## config.mk

```make
export PLATFORM = ihp-sg13g2
export DESIGN_NAME = uart_rx_axis_framer
export DESIGN_NICKNAME = d
export VERILOG_FILES = /design/src/rtl/uart_rx_axis_framer.sv
export SDC_FILE = /design/constraint.sdc
export NUM_CORES = 1
export LEC_CHECK = 0
export ABC_CLOCK_PERIOD_IN_PS = 2000
export BUFFER_PORTS_ARGS = -buffer_cell sg13g2_buf_2
export CORE_MARGIN = 17
export CORE_UTILIZATION = 54
export CTS_CLUSTER_SIZE = 7
export DETAILED_ROUTE_END_ITERATION = 10
export MAX_ROUTING_LAYER = Metal4
export PLACE_DENSITY = 0.75
export SLEW_MARGIN = 20
export SYNTH_ARGS = -nofsm -noshare
export SYNTH_HDL_FRONTEND = slang
export SYNTH_SLANG_ARGS = --single-unit
```

## constraint.sdc

```tcl
create_clock -name clk -period 2 [get_ports clk]
set_clock_uncertainty 0.05 [all_clocks]
set_input_delay 0.4 -clock clk [delete_from_list [all_inputs] [get_ports clk]]
set_output_delay 0.4 -clock clk [all_outputs]
set_load 0.005 [all_outputs]
```

## src/rtl/uart_rx_axis_framer.sv

```systemverilog
// UART receive framer: holds each byte until its last-flag is known, then queues
// it in a first-word-fall-through FIFO and presents it as an AXI-Stream master.
module uart_rx_axis_framer #(
    parameter int WIDTH        = 8,
    parameter int DEPTH        = 16,
    parameter int IDLE_TIMEOUT = 8680,
    parameter int MAX_PKT      = 64
) (
    input  logic                       clk,
    input  logic                       rst,
    input  logic [WIDTH-1:0]           rx_data,
    input  logic                       rx_valid,
    output logic [WIDTH-1:0]           m_axis_data,
    output logic                       m_axis_valid,
    output logic                       m_axis_last,
    input  logic                       m_axis_ready,
    output logic                       overflow,
    output logic [$clog2(DEPTH):0]     fifo_count
);

    localparam int AW = $clog2(DEPTH);
    localparam int CW = AW + 1;
    localparam int IW = $clog2(IDLE_TIMEOUT);
    localparam int LW = $clog2(MAX_PKT + 1);

    localparam logic [IW-1:0] IDLE_LAST = IW'(IDLE_TIMEOUT - 1);
    localparam logic [LW-1:0] LEN_MAX   = LW'(MAX_PKT);
    localparam logic [CW-1:0] CNT_FULL  = CW'(DEPTH);

    typedef enum logic {
        HOLD_EMPTY,
        HOLD_FULL
    } hold_state_e;

    hold_state_e      state_q, state_d;
    logic [WIDTH-1:0] pend_q, pend_d;
    logic [LW-1:0]    pkt_len_q, pkt_len_d;
    logic [IW-1:0]    idle_cnt_q, idle_cnt_d;
    logic [AW-1:0]    wr_ptr_q, rd_ptr_q;
    logic [CW-1:0]    count_q, count_d;
    logic             overflow_q;

    logic [WIDTH:0]   mem_q [DEPTH];
    logic [WIDTH:0]   head;

    logic             push, push_last, push_ok, pop, full;

    // Hold stage: decides when the held byte is pushed and with which last-flag
    always_comb begin
        state_d    = state_q;
        pend_d     = pend_q;
        pkt_len_d  = pkt_len_q;
        idle_cnt_d = idle_cnt_q;
        push       = 1'b0;
        push_last  = 1'b0;
        unique case (state_q)
            HOLD_EMPTY: begin
                if (rx_valid) begin
                    pend_d     = rx_data;
                    pkt_len_d  = LW'(1);
                    idle_cnt_d = '0;
                    state_d    = HOLD_FULL;
                end
            end
            HOLD_FULL: begin
                if (rx_valid) begin
                    push       = 1'b1;
                    push_last  = (pkt_len_q == LEN_MAX);
                    pend_d     = rx_data;
                    pkt_len_d  = push_last ? LW'(1) : pkt_len_q + LW'(1);
                    idle_cnt_d = '0;
                end else if (idle_cnt_q == IDLE_LAST) begin
                    push       = 1'b1;
                    push_last  = 1'b1;
                    pkt_len_d  = '0;
                    idle_cnt_d = '0;
                    state_d    = HOLD_EMPTY;
                end else begin
                    idle_cnt_d = idle_cnt_q + IW'(1);
                end
            end
            default: state_d = HOLD_EMPTY;
        endcase
    end

    assign full    = (count_q == CNT_FULL);
    assign pop     = m_axis_valid && m_axis_ready;
    // A pop in the same cycle frees the slot, so a full FIFO can still accept
    assign push_ok = push && (!full || pop);

    always_comb begin
        count_d = count_q;
        unique case ({push_ok, pop})
            2'b10:   count_d = count_q + CW'(1);
            2'b01:   count_d = count_q - CW'(1);
            default: count_d = count_q;
        endcase
    end

    always_ff @(posedge clk) begin
        if (rst) begin
            state_q    <= HOLD_EMPTY;
            pend_q     <= '0;
            pkt_len_q  <= '0;
            idle_cnt_q <= '0;
            wr_ptr_q   <= '0;
            rd_ptr_q   <= '0;
            count_q    <= '0;
            overflow_q <= 1'b0;
        end else begin
            state_q    <= state_d;
            pend_q     <= pend_d;
            pkt_len_q  <= pkt_len_d;
            idle_cnt_q <= idle_cnt_d;
            count_q    <= count_d;
            overflow_q <= push && !push_ok;
            if (push_ok) wr_ptr_q <= wr_ptr_q + AW'(1);
            if (pop)     rd_ptr_q <= rd_ptr_q + AW'(1);
        end
    end

    always_ff @(posedge clk) begin
        if (push_ok) mem_q[wr_ptr_q] <= {push_last, pend_q};
    end

    assign head         = mem_q[rd_ptr_q];
    assign m_axis_valid = (count_q != '0);
    // Outputs are masked while empty so stale storage never shows on the bus
    assign m_axis_data  = m_axis_valid ? head[WIDTH-1:0] : '0;
    assign m_axis_last  = m_axis_valid & head[WIDTH];
    assign overflow     = overflow_q;
    assign fifo_count   = count_q;

endmodule

```

* Word level (Yosys, flattened, before mapping)
Memory sizes are Yosys's and may differ from the RTL's. A register that Yosys moved wholly into a read port is not among the register bits.
Index checks and enable logic that the tools add are counted.
** Word-level totals
- Input bits :: 12
- Bits in writable memories :: 144
- Logic and storage cells :: 58
- Memories :: 1
- Register bits after elaboration :: 44
- Output and inout port bits :: 16
** Cells by class
- Multiplexer cells :: 25
- Reductions and logical operators :: 9
- Add/subtract/negate cells :: 6
- Bitwise gates (word level) :: 2
- Equal/unequal tests :: 7
** Memory list
- mem_q :: depth 16, bits a word 9, read ports 1, clocked after Yosys merged registers in 1, wr ports 1, line 43 : logic [WIDTH:0] mem_q [DEPTH];
** Operators with widths (number)
- $mux 14 :: 3
- $mux 7 :: 4
- $pmux 14 s2 :: 1
- $mux 8 :: 2
- $add 14x1->14 const B :: 1
- $eq 14x14->1 const B :: 1
- $pmux 7 s2 :: 1
- $mux 1 :: 10
- $pmux 5 s2 :: 1
- $add 4x1->4 const B :: 2
- $mux 4 :: 2
- $add 7x1->7 const B :: 1
- $eq 7x7->1 const B :: 1
- $add 5x1->5 const B :: 1
- $eq 5x5->1 const B :: 1
- $reduce_bool 5->1 :: 1
- $sub 5x1->5 const B :: 1
- $logic_and 1x1->1 :: 3
- $ne 3x2->1 const B :: 1
- $eq 2x1->1 const B :: 1
- $eq 2x2->1 const B :: 1
- $logic_not 1->1 :: 2
- $ne 2x2->1 const B :: 1
- $pmux 1 s2 :: 1
- other kinds (5) :: 5

* Logic depth before layout (Yosys ltp)
Gate-level depths: netlist of run 1.
- Word-level depth :: 7
- Depth in mapped cells :: 9
- Depth with buffers taken out :: 7

* Worst setup path before layout of run 1
Ideal clock, no wire load.
- Path kind :: register -> output
- Start :: reg with a tool-made name
- End :: out m_axis_data[0]
- Path buffers :: 2
- Slack :: 176 ps
- Arrival time :: 1374 ps
- Cell stages (with the launch flop) :: 6
- Cells stage by stage :: dfrbpq_1 > buf_1 > buf_1 > mux4_1 > mux4_1 > and2_1
** RTL lines
- to (decl) :: line 13 : output logic [WIDTH-1:0] m_axis_data,

==> impl_results.md, run 1 <==
* Setup total negative slack at 0 ns
* Die Area at 0.04391 mm2
* Instance count of the mapped netlist at 693
* DR WL Metal3 at 12020 um
* Detailed Place HPWL at 21170 um
* Clock-pin slew on the worst setup and hold paths at 0.03 ns
* Power, Total at 10.21 mW
* Number of endpoints failing setup at the final stage at 0
* Number of non-filler instances in the completed layout at 977
* Post-DR wirelength/cell at 29.10 um
* Proportion of layout cells with a drive suffix above 1 at 10.24%
* Die X-Extent at 209.5 um
* Synthesis warning total at 1
* Clock tree sinks at 192
* Cell-by-cell trace of the critical path: buf_1 > buf_8 > mux4_1 > mux4_1 > and2_1 > buf_2
* CTS Root Cell: sg13g2_buf_8
* Height of the die at 209.5 um
* Worst vdd ir at 4284 uV
* Highest Signal Layer: Metal4
* Pins over their fanout limit at 1
* Outcome: finished with violations
* Most repeated library cell on the critical path: sg13g2_mux4_1
* # Taps at 0
* Highest cell delay on the worst timing path at 0.26 ns
* Crit path max fanout at 6
* Final-report hold violation count at 0
* Later-pin clock latency in the skew report at 0.38 ns
* Endpoint required time on the critical path at 1.55 ns
* Endpoint arrival time on the critical path at 1.45 ns
* Port bufs at 27
* Total global routing overflow at 0
* Total of flip-flops plus latches after synthesis at 192
* Path category of the worst min-delay check: in -> reg
* Sort of element at the end of the critical path: primary output
* Overall via count from detail_route at 5864
* Standard cell core area at 0.02980 mm2
* First DRT Iteration DRCs at 334
* Crit path setup slack, layout at 0.09874 ns
* Number of diodes at 0
* Setup repair after global routing missed its margin: false
* Distinct cells, synth at 32
* Top Ports at 28
* Startpoint-to-endpoint class of the critical path: reg -> out
* Number of max-slew violations in the final report at 0
* Seq/Total Area, Yosys at 56.53%
* WL Metal2 at 15690 um
* Cell Pwr Density at 511.9 mW/mm2
* Placed Cells incl. Taps at 923
* Average footprint of a synthesized cell at 24.01 um2
* Placement Setup Slack at 0.1733 ns
* Min cycle time layout at 1.901 ns
* Starting density of the core at 55.84%
* Standard-cell row count at 45
* Post-synthesis cell area at 0.01664 mm2
* Highest Clock Rate at 526.0 MHz
* Drt first pass iters at 4
* Clock tree from TritonCTS: built
* Failing checks: max-fanout violations
* Signed area change from the synthesized netlist to the final layout at 19.82%
* Post-DRT Antenna Nets at 0
* Critical path launch point type: flip-flop
* Average vias per placed instance at 6.002
* GRT Total Usage at 12.13%
* Wirelength, routed at 28430 um
* Final clock period utilization by the worst path at 95.06%
* Fin nets at 991
* Wire length of the first global-routing pass at 44550 um
* Crit-path slowest cell: sg13g2_mux4_1
* Actual slew at the worst max-slew pin at 0.3934 ns
* Leakage dissipation at 750.1 nW
* Largest net degree at the start of global routing at 17
* Worst slew margin at 84.31%
* Max Cap Violations at 0
* WL Metal4 at 709 um
* GPL Wtd Cong at 0.6125
* Number of buffers created by CTS at 49
* Number of global-route vias before repair at 6371
* H-tree levels at 5
* Number of antenna violations at the first check in global routing at 0
* Residual DRC at 0
* Fin util at 66.90%
* Maximum clock insertion buffer count at 3
## kinds of logic (layout without fill, tap and decap cells)
kind of cell           Yosys count  count (layout)  synth area share (%)
flip-flops                     192             192                 56.53
AND/OR/NAND/NOR                166             166                 8.832
other                            1             192               0.04362
buffers and inverters           77             170                 4.024
multiplexers                   195             195                 26.54
AO/OA/AOI/OAI                   45              45                 2.551
XOR/XNOR                        17              17                 1.483
## sequential cells by signal, indices dropped and copies added, names as in the netlist, named ones only
register / cells
idle_cnt_q: 14
overflow: 1
mem_q: 144
wr_ptr_q: 4
rd_ptr_q: 4
fifo_count: 5
pkt_len_q: 7
state_q: 1
pend_q: 8
## cells in the final DEF (no fill, tap or decap)
cell and count:
sg13g2_inv_1 8, sg13g2_buf_1 68, sg13g2_or2_1 2, sg13g2_and3_1 4
sg13g2_nor2_1 46, sg13g2_or3_1 1, sg13g2_inv_2 1, sg13g2_buf_4 2
sg13g2_or4_1 1, sg13g2_nand3_1 17, sg13g2_nor2b_1 7, sg13g2_a21oi_1 24
sg13g2_a21o_1 1, sg13g2_buf_16 16, sg13g2_o21ai_1 14, sg13g2_and4_1 6
sg13g2_nor4_2 2, sg13g2_mux2_1 151, sg13g2_xnor2_1 5, sg13g2_mux4_1 44
sg13g2_a221oi_1 1, sg13g2_tiehi 192, sg13g2_nand4_1 7, sg13g2_buf_8 40
sg13g2_buf_2 35, sg13g2_nand3b_1 7, sg13g2_nor4_1 1, sg13g2_dfrbpq_1 189
sg13g2_nand2_1 35, sg13g2_and2_1 17, sg13g2_nand2b_1 2, sg13g2_dfrbpq_2 3
sg13g2_nor3_1 11, sg13g2_a22oi_1 4, sg13g2_xor2_1 12, sg13g2_a21oi_2 1
## through the flow
| step | cell area, um2 | hold WS (ns) |
|---|---|---|
| 2_1_floorplan | 18030 | 0.2384 |
| 6_report | 19940 | 0.1471 |
| 4_1_cts | 19840 | 0.1324 |
| 3_3_place_gp | 18300 | 0.2495 |
| 3_5_place_dp | 18300 | 0.2540 |
| 5_1_grt | 19940 | 0.1249 |
## power by group
part           switching [mW]  internal [mW]
logic                   0.527          0.623
registers               0.129           5.41
clock network            1.14           2.37
total                    1.80           8.41
## path summary, 6_finish.rpt
path                 startpoint        endpoint  slack, ns  depth (start not counted)
setup / recovery      flip-flop  m_axis_data[6]        0.1                          6
hold / removal       rx_data[7]       pend_q[7]       0.15                          3
setup reg to reg  idle_cnt_q[9]    mem_q[13][0]       0.14                          7
hold reg to reg     wr_ptr_q[3]     wr_ptr_q[3]       0.26                          2
## cell type report
class | count | area (um2)
clock buffer | 49 | 1504
tie | 192 | 1393
timing repair buffer | 112 | 1005
fill | 1309 | 9863
inverter | 9 | 50.80
sequential | 192 | 9411
multi-input combinational | 423 | 6574
## synth_stat cells, drive strengths merged
| library cell | instances | area (um2) |
|---|---|---|
| dfrbpq | 192 | 9406 |
| mux2 | 151 | 2740 |
| buf | 68 | 620.5 |
| nor2 | 46 | 333.8 |
| mux4 | 44 | 1677 |
| nand2 | 35 | 254.0 |
| a21oi | 25 | 226.8 |
| and2 | 17 | 154.2 |
| nand3 | 17 | 154.2 |
| o21ai | 14 | 127.0 |
| xor2 | 12 | 174.2 |
| nor3 | 11 | 99.79 |
| inv | 9 | 48.99 |
| nand3b | 7 | 88.91 |
| nand4 | 7 | 76.20 |
| nor2b | 7 | 63.50 |
| and4 | 6 | 87.09 |
| xnor2 | 5 | 72.58 |
| a22oi | 4 | 43.39 |
| and3 | 4 | 50.80 |
| nor4 | 3 | 43.55 |
| nand2b | 2 | 18.14 |
| or2 | 2 | 18.14 |
| a21o | 1 | 12.70 |
| a221oi | 1 | 14.52 |
| or3 | 1 | 12.70 |
| or4 | 1 | 14.52 |
| tiehi | 1 | 7.258 |
## worst max-delay path: cells and delay by family, from the launching register on
family	cells	cell delay, ns
simple gates	1	0.08
flops	1	0.20
mux	2	0.46
buf+inv	3	0.32
## layer usage
layer | vias to the layer above | track usage [%]
Metal1 | 3052 | -
Metal2 | 2680 | 22.50
Metal3 | 132 | 13.43
Metal4 | 0 | 0.06018
Metal5 | - | -
## timing repair
item                       CTS  global route
hold buffers                 0             0
setup endpoints to repair    9            10
setup buffers                0             5
pin swaps                    0             1
resized for setup            8             8
No activity file was read; power rests on OpenSTA's default activity.
==> run 2: changes to the inputs <==
--- a/config.mk
+++ b/config.mk
@@ -9,6 +9,7 @@
 export BUFFER_PORTS_ARGS = -buffer_cell sg13g2_buf_2
 export CORE_MARGIN = 17
 export CORE_UTILIZATION = 54
+export CTS_BUF_LIST = sg13g2_buf_8
 export CTS_CLUSTER_SIZE = 7
 export DETAILED_ROUTE_END_ITERATION = 10
 export MAX_ROUTING_LAYER = Metal4
==> impl_results.md, run 2 (synthesis results as in run 1) <==
* Final-report hold violation count at 0
* Signed area change from the synthesized netlist to the final layout at 17.20%
* Die X-Extent at 209.5 um
* Sort of element at the end of the critical path: primary output
* Outcome: finished with violations
* Switching power of the nets at 1.690 mW
* Placement Setup Slack at 0.1733 ns
* Internal power at 7.823 mW
* Critical path launch point type: flip-flop
* Overall via count from detail_route at 5780
* Post-DRT Antenna Nets at 0
* Cell depth of the worst min-delay path at 3
* Setup slack of the worst register-to-register path at 0.17 ns
* Part of the power in the clock network at 29.9%
* Highest Clock Rate at 524.2 MHz
* Actual slew at the worst max-slew pin at 0.3966 ns
* Standard-cell row count at 45
* Most frequent standard cell in the layout excluding fill and tap cells: sg13g2_tiehi
* Wire length of the first global-routing pass at 44450 um
* Startpoint-to-endpoint class of the critical path: reg -> out
* Standard cell core area at 0.02980 mm2
* Fin nets at 987
* Sequential power share at 58.3%
* Leakage dissipation at 762.4 nW
* Quantity of hold-fixing buffers added after cts at 0
* Path category of the worst min-delay check: in -> reg
* Switching share of power at 17.76%
* Top Ports at 28
* Largest net degree at the start of global routing at 17
* Total global routing overflow at 0
* Clock tree from TritonCTS: built
* Length in cells of the worst reg-to-reg path at 7
* Cell Pwr Density at 487.8 mW/mm2
* Worst slew margin at 84.18%
* GRT Total Usage at 12.06%
* First DRT Iteration DRCs at 302
* Starting density of the core at 55.84%
* Clock-pin slew on the worst setup and hold paths at 0.03 ns
* Number of global-route vias before repair at 6367
* Endpoint required time on the critical path at 1.55 ns
* Pins over their fanout limit at 1
* Height of the die at 209.5 um
* Clock tree sinks at 192
* Comb power frac at 11.9%
* Max FFs per register at 144
* Detailed Place HPWL at 21170 um
* H-tree levels at 5
* Worst vdd ir at 4863 uV
* GPL Wtd Cong at 0.6125
* Post-DR wirelength/cell at 28.76 um
* Residual DRC at 0
* Number of endpoints failing setup at the final stage at 0
* Min cycle time layout at 1.908 ns
* Number of diodes at 0
* Endpoint arrival time on the critical path at 1.46 ns
* Average vias per placed instance at 5.940
* Later-pin clock latency in the skew report at 0.31 ns
* Crit path max fanout at 8
* Setup repair after global routing missed its margin: false
* # Taps at 0
* Failing checks: max-fanout violations
* Largest Register: mem_q
* Proportion of layout cells with a drive suffix above 1 at 9.764%
* Maximum clock insertion buffer count at 3
* CTS Root Cell: sg13g2_buf_8
* Port bufs at 27
* Fin util at 65.44%
* Crit path setup slack, layout at 0.09247 ns
* Number of buffers created by CTS at 49
* Worst hold slack at 0.2148 ns
* Drt first pass iters at 4
* Final clock period utilization by the worst path at 95.38%
* Setup total negative slack at 0 ns
* Max Cap Violations at 0
* Most frequent cells in the layout: 192 x sg13g2_tiehi, 190 x sg13g2_dfrbpq_1, 151 x sg13g2_mux2_1
* Number of antenna violations at the first check in global routing at 0
* Wirelength, routed at 27980 um
* Die Area at 0.04391 mm2
* Number of max-slew violations in the final report at 0
* Biggest registers after layout: mem_q x144, idle_cnt_q x14, pend_q x8
run 2: what timing repair did:
item / CTS / global route
setup endpoints to repair: 8 / 7
setup buffers: 0 / 1
pin swaps: 0 / 1
gates resized for setup: 4 / 4
run 2: metrics by stage:
| step | cell area, um2 | std cells | power [mW] |
|---|---|---|---|
| 2_1_floorplan | 18030 | 884 | 6.304 |
| 3_5_place_dp | 18300 | 923 | 6.698 |
| 6_report | 19500 | 973 | 9.513 |
| 5_1_grt | 19500 | 973 | 9.818 |
| 3_3_place_gp | 18300 | 923 | 6.672 |
| 4_1_cts | 19480 | 972 | 9.539 |
run 2: layout make-up:
| type | count | area, um2 |
|---|---|---|
| Clock buffer | 49 | 1156 |
| Sequential cell | 192 | 9409 |
| Tie cell | 192 | 1393 |
| Inverter | 9 | 48.99 |
| Fill cell | 1345 | 10300 |
| Multi-Input combinational cell | 423 | 6574 |
| Timing Repair Buffer | 108 | 919.9 |
run 2: final timing paths:
check / from / to
worst max-delay path: flip-flop / m_axis_data[5]
worst min-delay path: rx_data[7] / pend_q[7]
worst max register to register: idle_cnt_q[9] / mem_q[13][0]
worst min register to register: wr_ptr_q[3] / wr_ptr_q[3]
run 2: power groups by stage:
stage          Sequential, mW  Clock, mW  Combinational [mW]
5_1_grt                  5.56       3.01                1.25
6_report                 5.54       2.84                1.13
3_3_place_gp             5.57          0                1.10
4_1_cts                  5.54       2.87                1.13
3_5_place_dp             5.58          0                1.12
2_1_floorplan            5.50          0               0.805
run 2: critical path, stage by stage (launching register included):
cell and delay [ns]:
sg13g2_dfrbpq_2 0.28, sg13g2_buf_4 0.22, sg13g2_mux4_1 0.29, sg13g2_mux4_1 0.21, sg13g2_and2_1 0.09, sg13g2_buf_2 0.07
run 2: per-layer routing:
layer	wire [um]	track usage [%]	vias up	part of all wire, %
Metal5	0	-	-	0
Metal4	703	0.06018	0	2.5
Metal3	11860	13.43	112	42
Metal2	15410	22.28	2622	55
Metal1	-	-	3046	-
==> run 3: changes to the inputs <==
--- a/config.mk
+++ b/config.mk
@@ -8,12 +8,12 @@
 export ABC_CLOCK_PERIOD_IN_PS = 2000
 export BUFFER_PORTS_ARGS = -buffer_cell sg13g2_buf_2
 export CORE_MARGIN = 17
-export CORE_UTILIZATION = 54
+export CORE_UTILIZATION = 55
 export CTS_BUF_LIST = sg13g2_buf_8
 export CTS_CLUSTER_SIZE = 7
 export DETAILED_ROUTE_END_ITERATION = 10
 export MAX_ROUTING_LAYER = Metal4
-export PLACE_DENSITY = 0.75
+export PLACE_DENSITY = 0.76
 export SLEW_MARGIN = 20
 export SYNTH_ARGS = -nofsm -noshare
 export SYNTH_HDL_FRONTEND = slang
==> impl_results.md, run 3 (synthesis results as in run 1) <==
* Startpoint-to-endpoint class of the critical path: reg -> out
* Signed area change from the synthesized netlist to the final layout at 17.59%
* Sort of element at the end of the critical path: primary output
* Maximum clock insertion buffer count at 3
* Actual slew at the worst max-slew pin at 0.4076 ns
* Cell Pwr Density at 484.8 mW/mm2
* Worst hold slack at 0.2223 ns
* Port bufs at 27
* WL Metal2 at 15790 um
* Crit-path slowest cell: sg13g2_mux4_1
* DR WL Metal3 at 11880 um
* Residual DRC at 0
* Failing checks: max-fanout violations
* Average vias per placed instance at 5.992
* Number of max-slew violations in the final report at 0
* Post-DR wirelength/cell at 28.77 um
* Switching share of power at 17.75%
* Worst vdd ir at 6179 uV
* Total global routing overflow at 0
* Fin nets at 990
* Die Area at 0.04324 mm2
* # Taps at 0
* Starting density of the core at 56.45%
* Leakage dissipation at 742.6 nW
* Endpoint arrival time on the critical path at 1.45 ns
* Worst slew margin at 83.74%
* Largest net degree at the start of global routing at 17
* Critical path launch point type: flip-flop
* Min cycle time layout at 1.901 ns
* Number of diodes at 0
* Die X-Extent at 207.9 um
* Number of antenna violations at the first check in global routing at 0
* Number of buffers created by CTS at 49
* Standard-cell row count at 45
* Overall via count from detail_route at 5848
* Top Ports at 28
* First DRT Iteration DRCs at 324
* Crit path max fanout at 8
* Standard cell core area at 0.02947 mm2
* Proportion of layout cells with a drive suffix above 1 at 10.55%
* Post-DRT Antenna Nets at 0
* Number of endpoints failing setup at the final stage at 0
* Pins over their fanout limit at 1
* Count of fill cells added during filler insertion at 1308
* Height of the die at 207.9 um
* Most frequent cells in the layout: 192 x sg13g2_tiehi, 190 x sg13g2_dfrbpq_1, 151 x sg13g2_mux2_1
* Setup total negative slack at 0 ns
* Biggest registers after layout: mem_q x144, idle_cnt_q x14, pend_q x8
* Cell-by-cell trace of the critical path: buf_2 > mux4_1 > mux4_1 > and2_1 > buf_2
* Most frequent standard cell in the layout excluding fill and tap cells: sg13g2_tiehi
* Later-pin clock latency in the skew report at 0.31 ns
* Wirelength, routed at 28080 um
* Sequential power share at 58.3%
* Detailed Place HPWL at 20930 um
* H-tree levels at 5
* Switching power of the nets at 1.684 mW
* Path category of the worst min-delay check: in -> reg
* Outcome: finished with violations
* Wire length of the first global-routing pass at 44060 um
* Highest Clock Rate at 526.0 MHz
* Comb power frac at 11.6%
* Highest Signal Layer: Metal4
* Drt first pass iters at 4
* CTS Root Cell: sg13g2_buf_8
* Internal power at 7.802 mW
* Bufs and invs on worst path at 2
* Final clock period utilization by the worst path at 95.06%
* Area used by multi-input combinational logic at 0.006568 mm2
* WL Metal4 at 410 um
* GRT Total Usage at 12.41%
* Highest cell delay on the worst timing path at 0.29 ns
* Clock tree sinks at 192
* Largest Register: mem_q
* Clock-pin slew on the worst setup and hold paths at 0.03 ns
* FF/Latch Area at 0.009409 mm2
* Setup repair after global routing missed its margin: false
* Final-report hold violation count at 0
* Endpoint required time on the critical path at 1.55 ns
* Quantity of hold-fixing buffers added after cts at 0
* Part of the power in the clock network at 30.1%
* Clock tree from TritonCTS: built
* GPL Wtd Cong at 0.6085
* Kind of cell adding the most delay to the critical path: multiplexers
* Max FFs per register at 144
* Max Cap Violations at 0
* Number of global-route vias before repair at 6327
## run 3: cell types whose count changed in the layout (fill, tap and decap cells not counted), sizes merged
cell / previous run / this run
buf: 157 / 160
## run 3: routing by layer
metal / track usage, % / up-vias
Metal1: - / 3055
Metal2: 23.26 / 2697
Metal3: 13.64 / 96
Metal4: 0 / 0
Metal5: - / -
## run 3: power groups by stage
stage	registers [mW]	logic [mW]	clock network (mW)
floorplan	5.50	0.805	0
global placement	5.56	1.06	0
detailed placement	5.57	1.07	0
CTS	5.52	1.09	2.88
global route	5.54	1.21	3.04
finish	5.53	1.10	2.86
## run 3: worst paths after layout
kind	cells after the start	endpoint	slack [ns]	from
worst max-delay path	5	m_axis_last	0.1	flip-flop
worst min register to register	2	wr_ptr_q[3]	0.26	wr_ptr_q[3]
worst max register to register	8	mem_q[3][1]	0.20	idle_cnt_q[9]
worst min-delay path	3	pend_q[2]	0.22	rx_data[2]
## run 3: through the flow
stage,cells,setup WS (ns),util [%],instance area [um2],power (mW)
finish,976,0.09885,66.38,19570,9.486
global route,976,0.01066,66.38,19570,9.785
CTS,973,0.001452,66.20,19510,9.488
detailed placement,924,0.1325,62.27,18350,6.643
global placement,924,0.1661,62.27,18350,6.626
floorplan,884,0.1758,-,18030,6.304
## run 3: cell type report
class	count	share of cell area, %
Multi-Input combinational cell	423	33.57
Inverter	9	0.2504
Timing Repair Buffer	111	5.063
Tie cell	192	7.122
Clock buffer	49	5.907
Sequential cell	192	48.09
## run 3: worst reg2reg max path, delay by kind of cell (launching register included)
kind	cells	stage delay [ns]
DFF	1	0.22
muxes	1	0.16
and+or+nand+nor	4	0.75
buffers and inverters	2	0.33
AOI/OAI and AO/OA	1	0.17
## run 3: what timing repair did
action | in CTS | in global routing
resized for setup | 1 | 7
pin swaps | 0 | 2
setup buffers | 0 | 3
setup endpoints to repair | 7 | 28
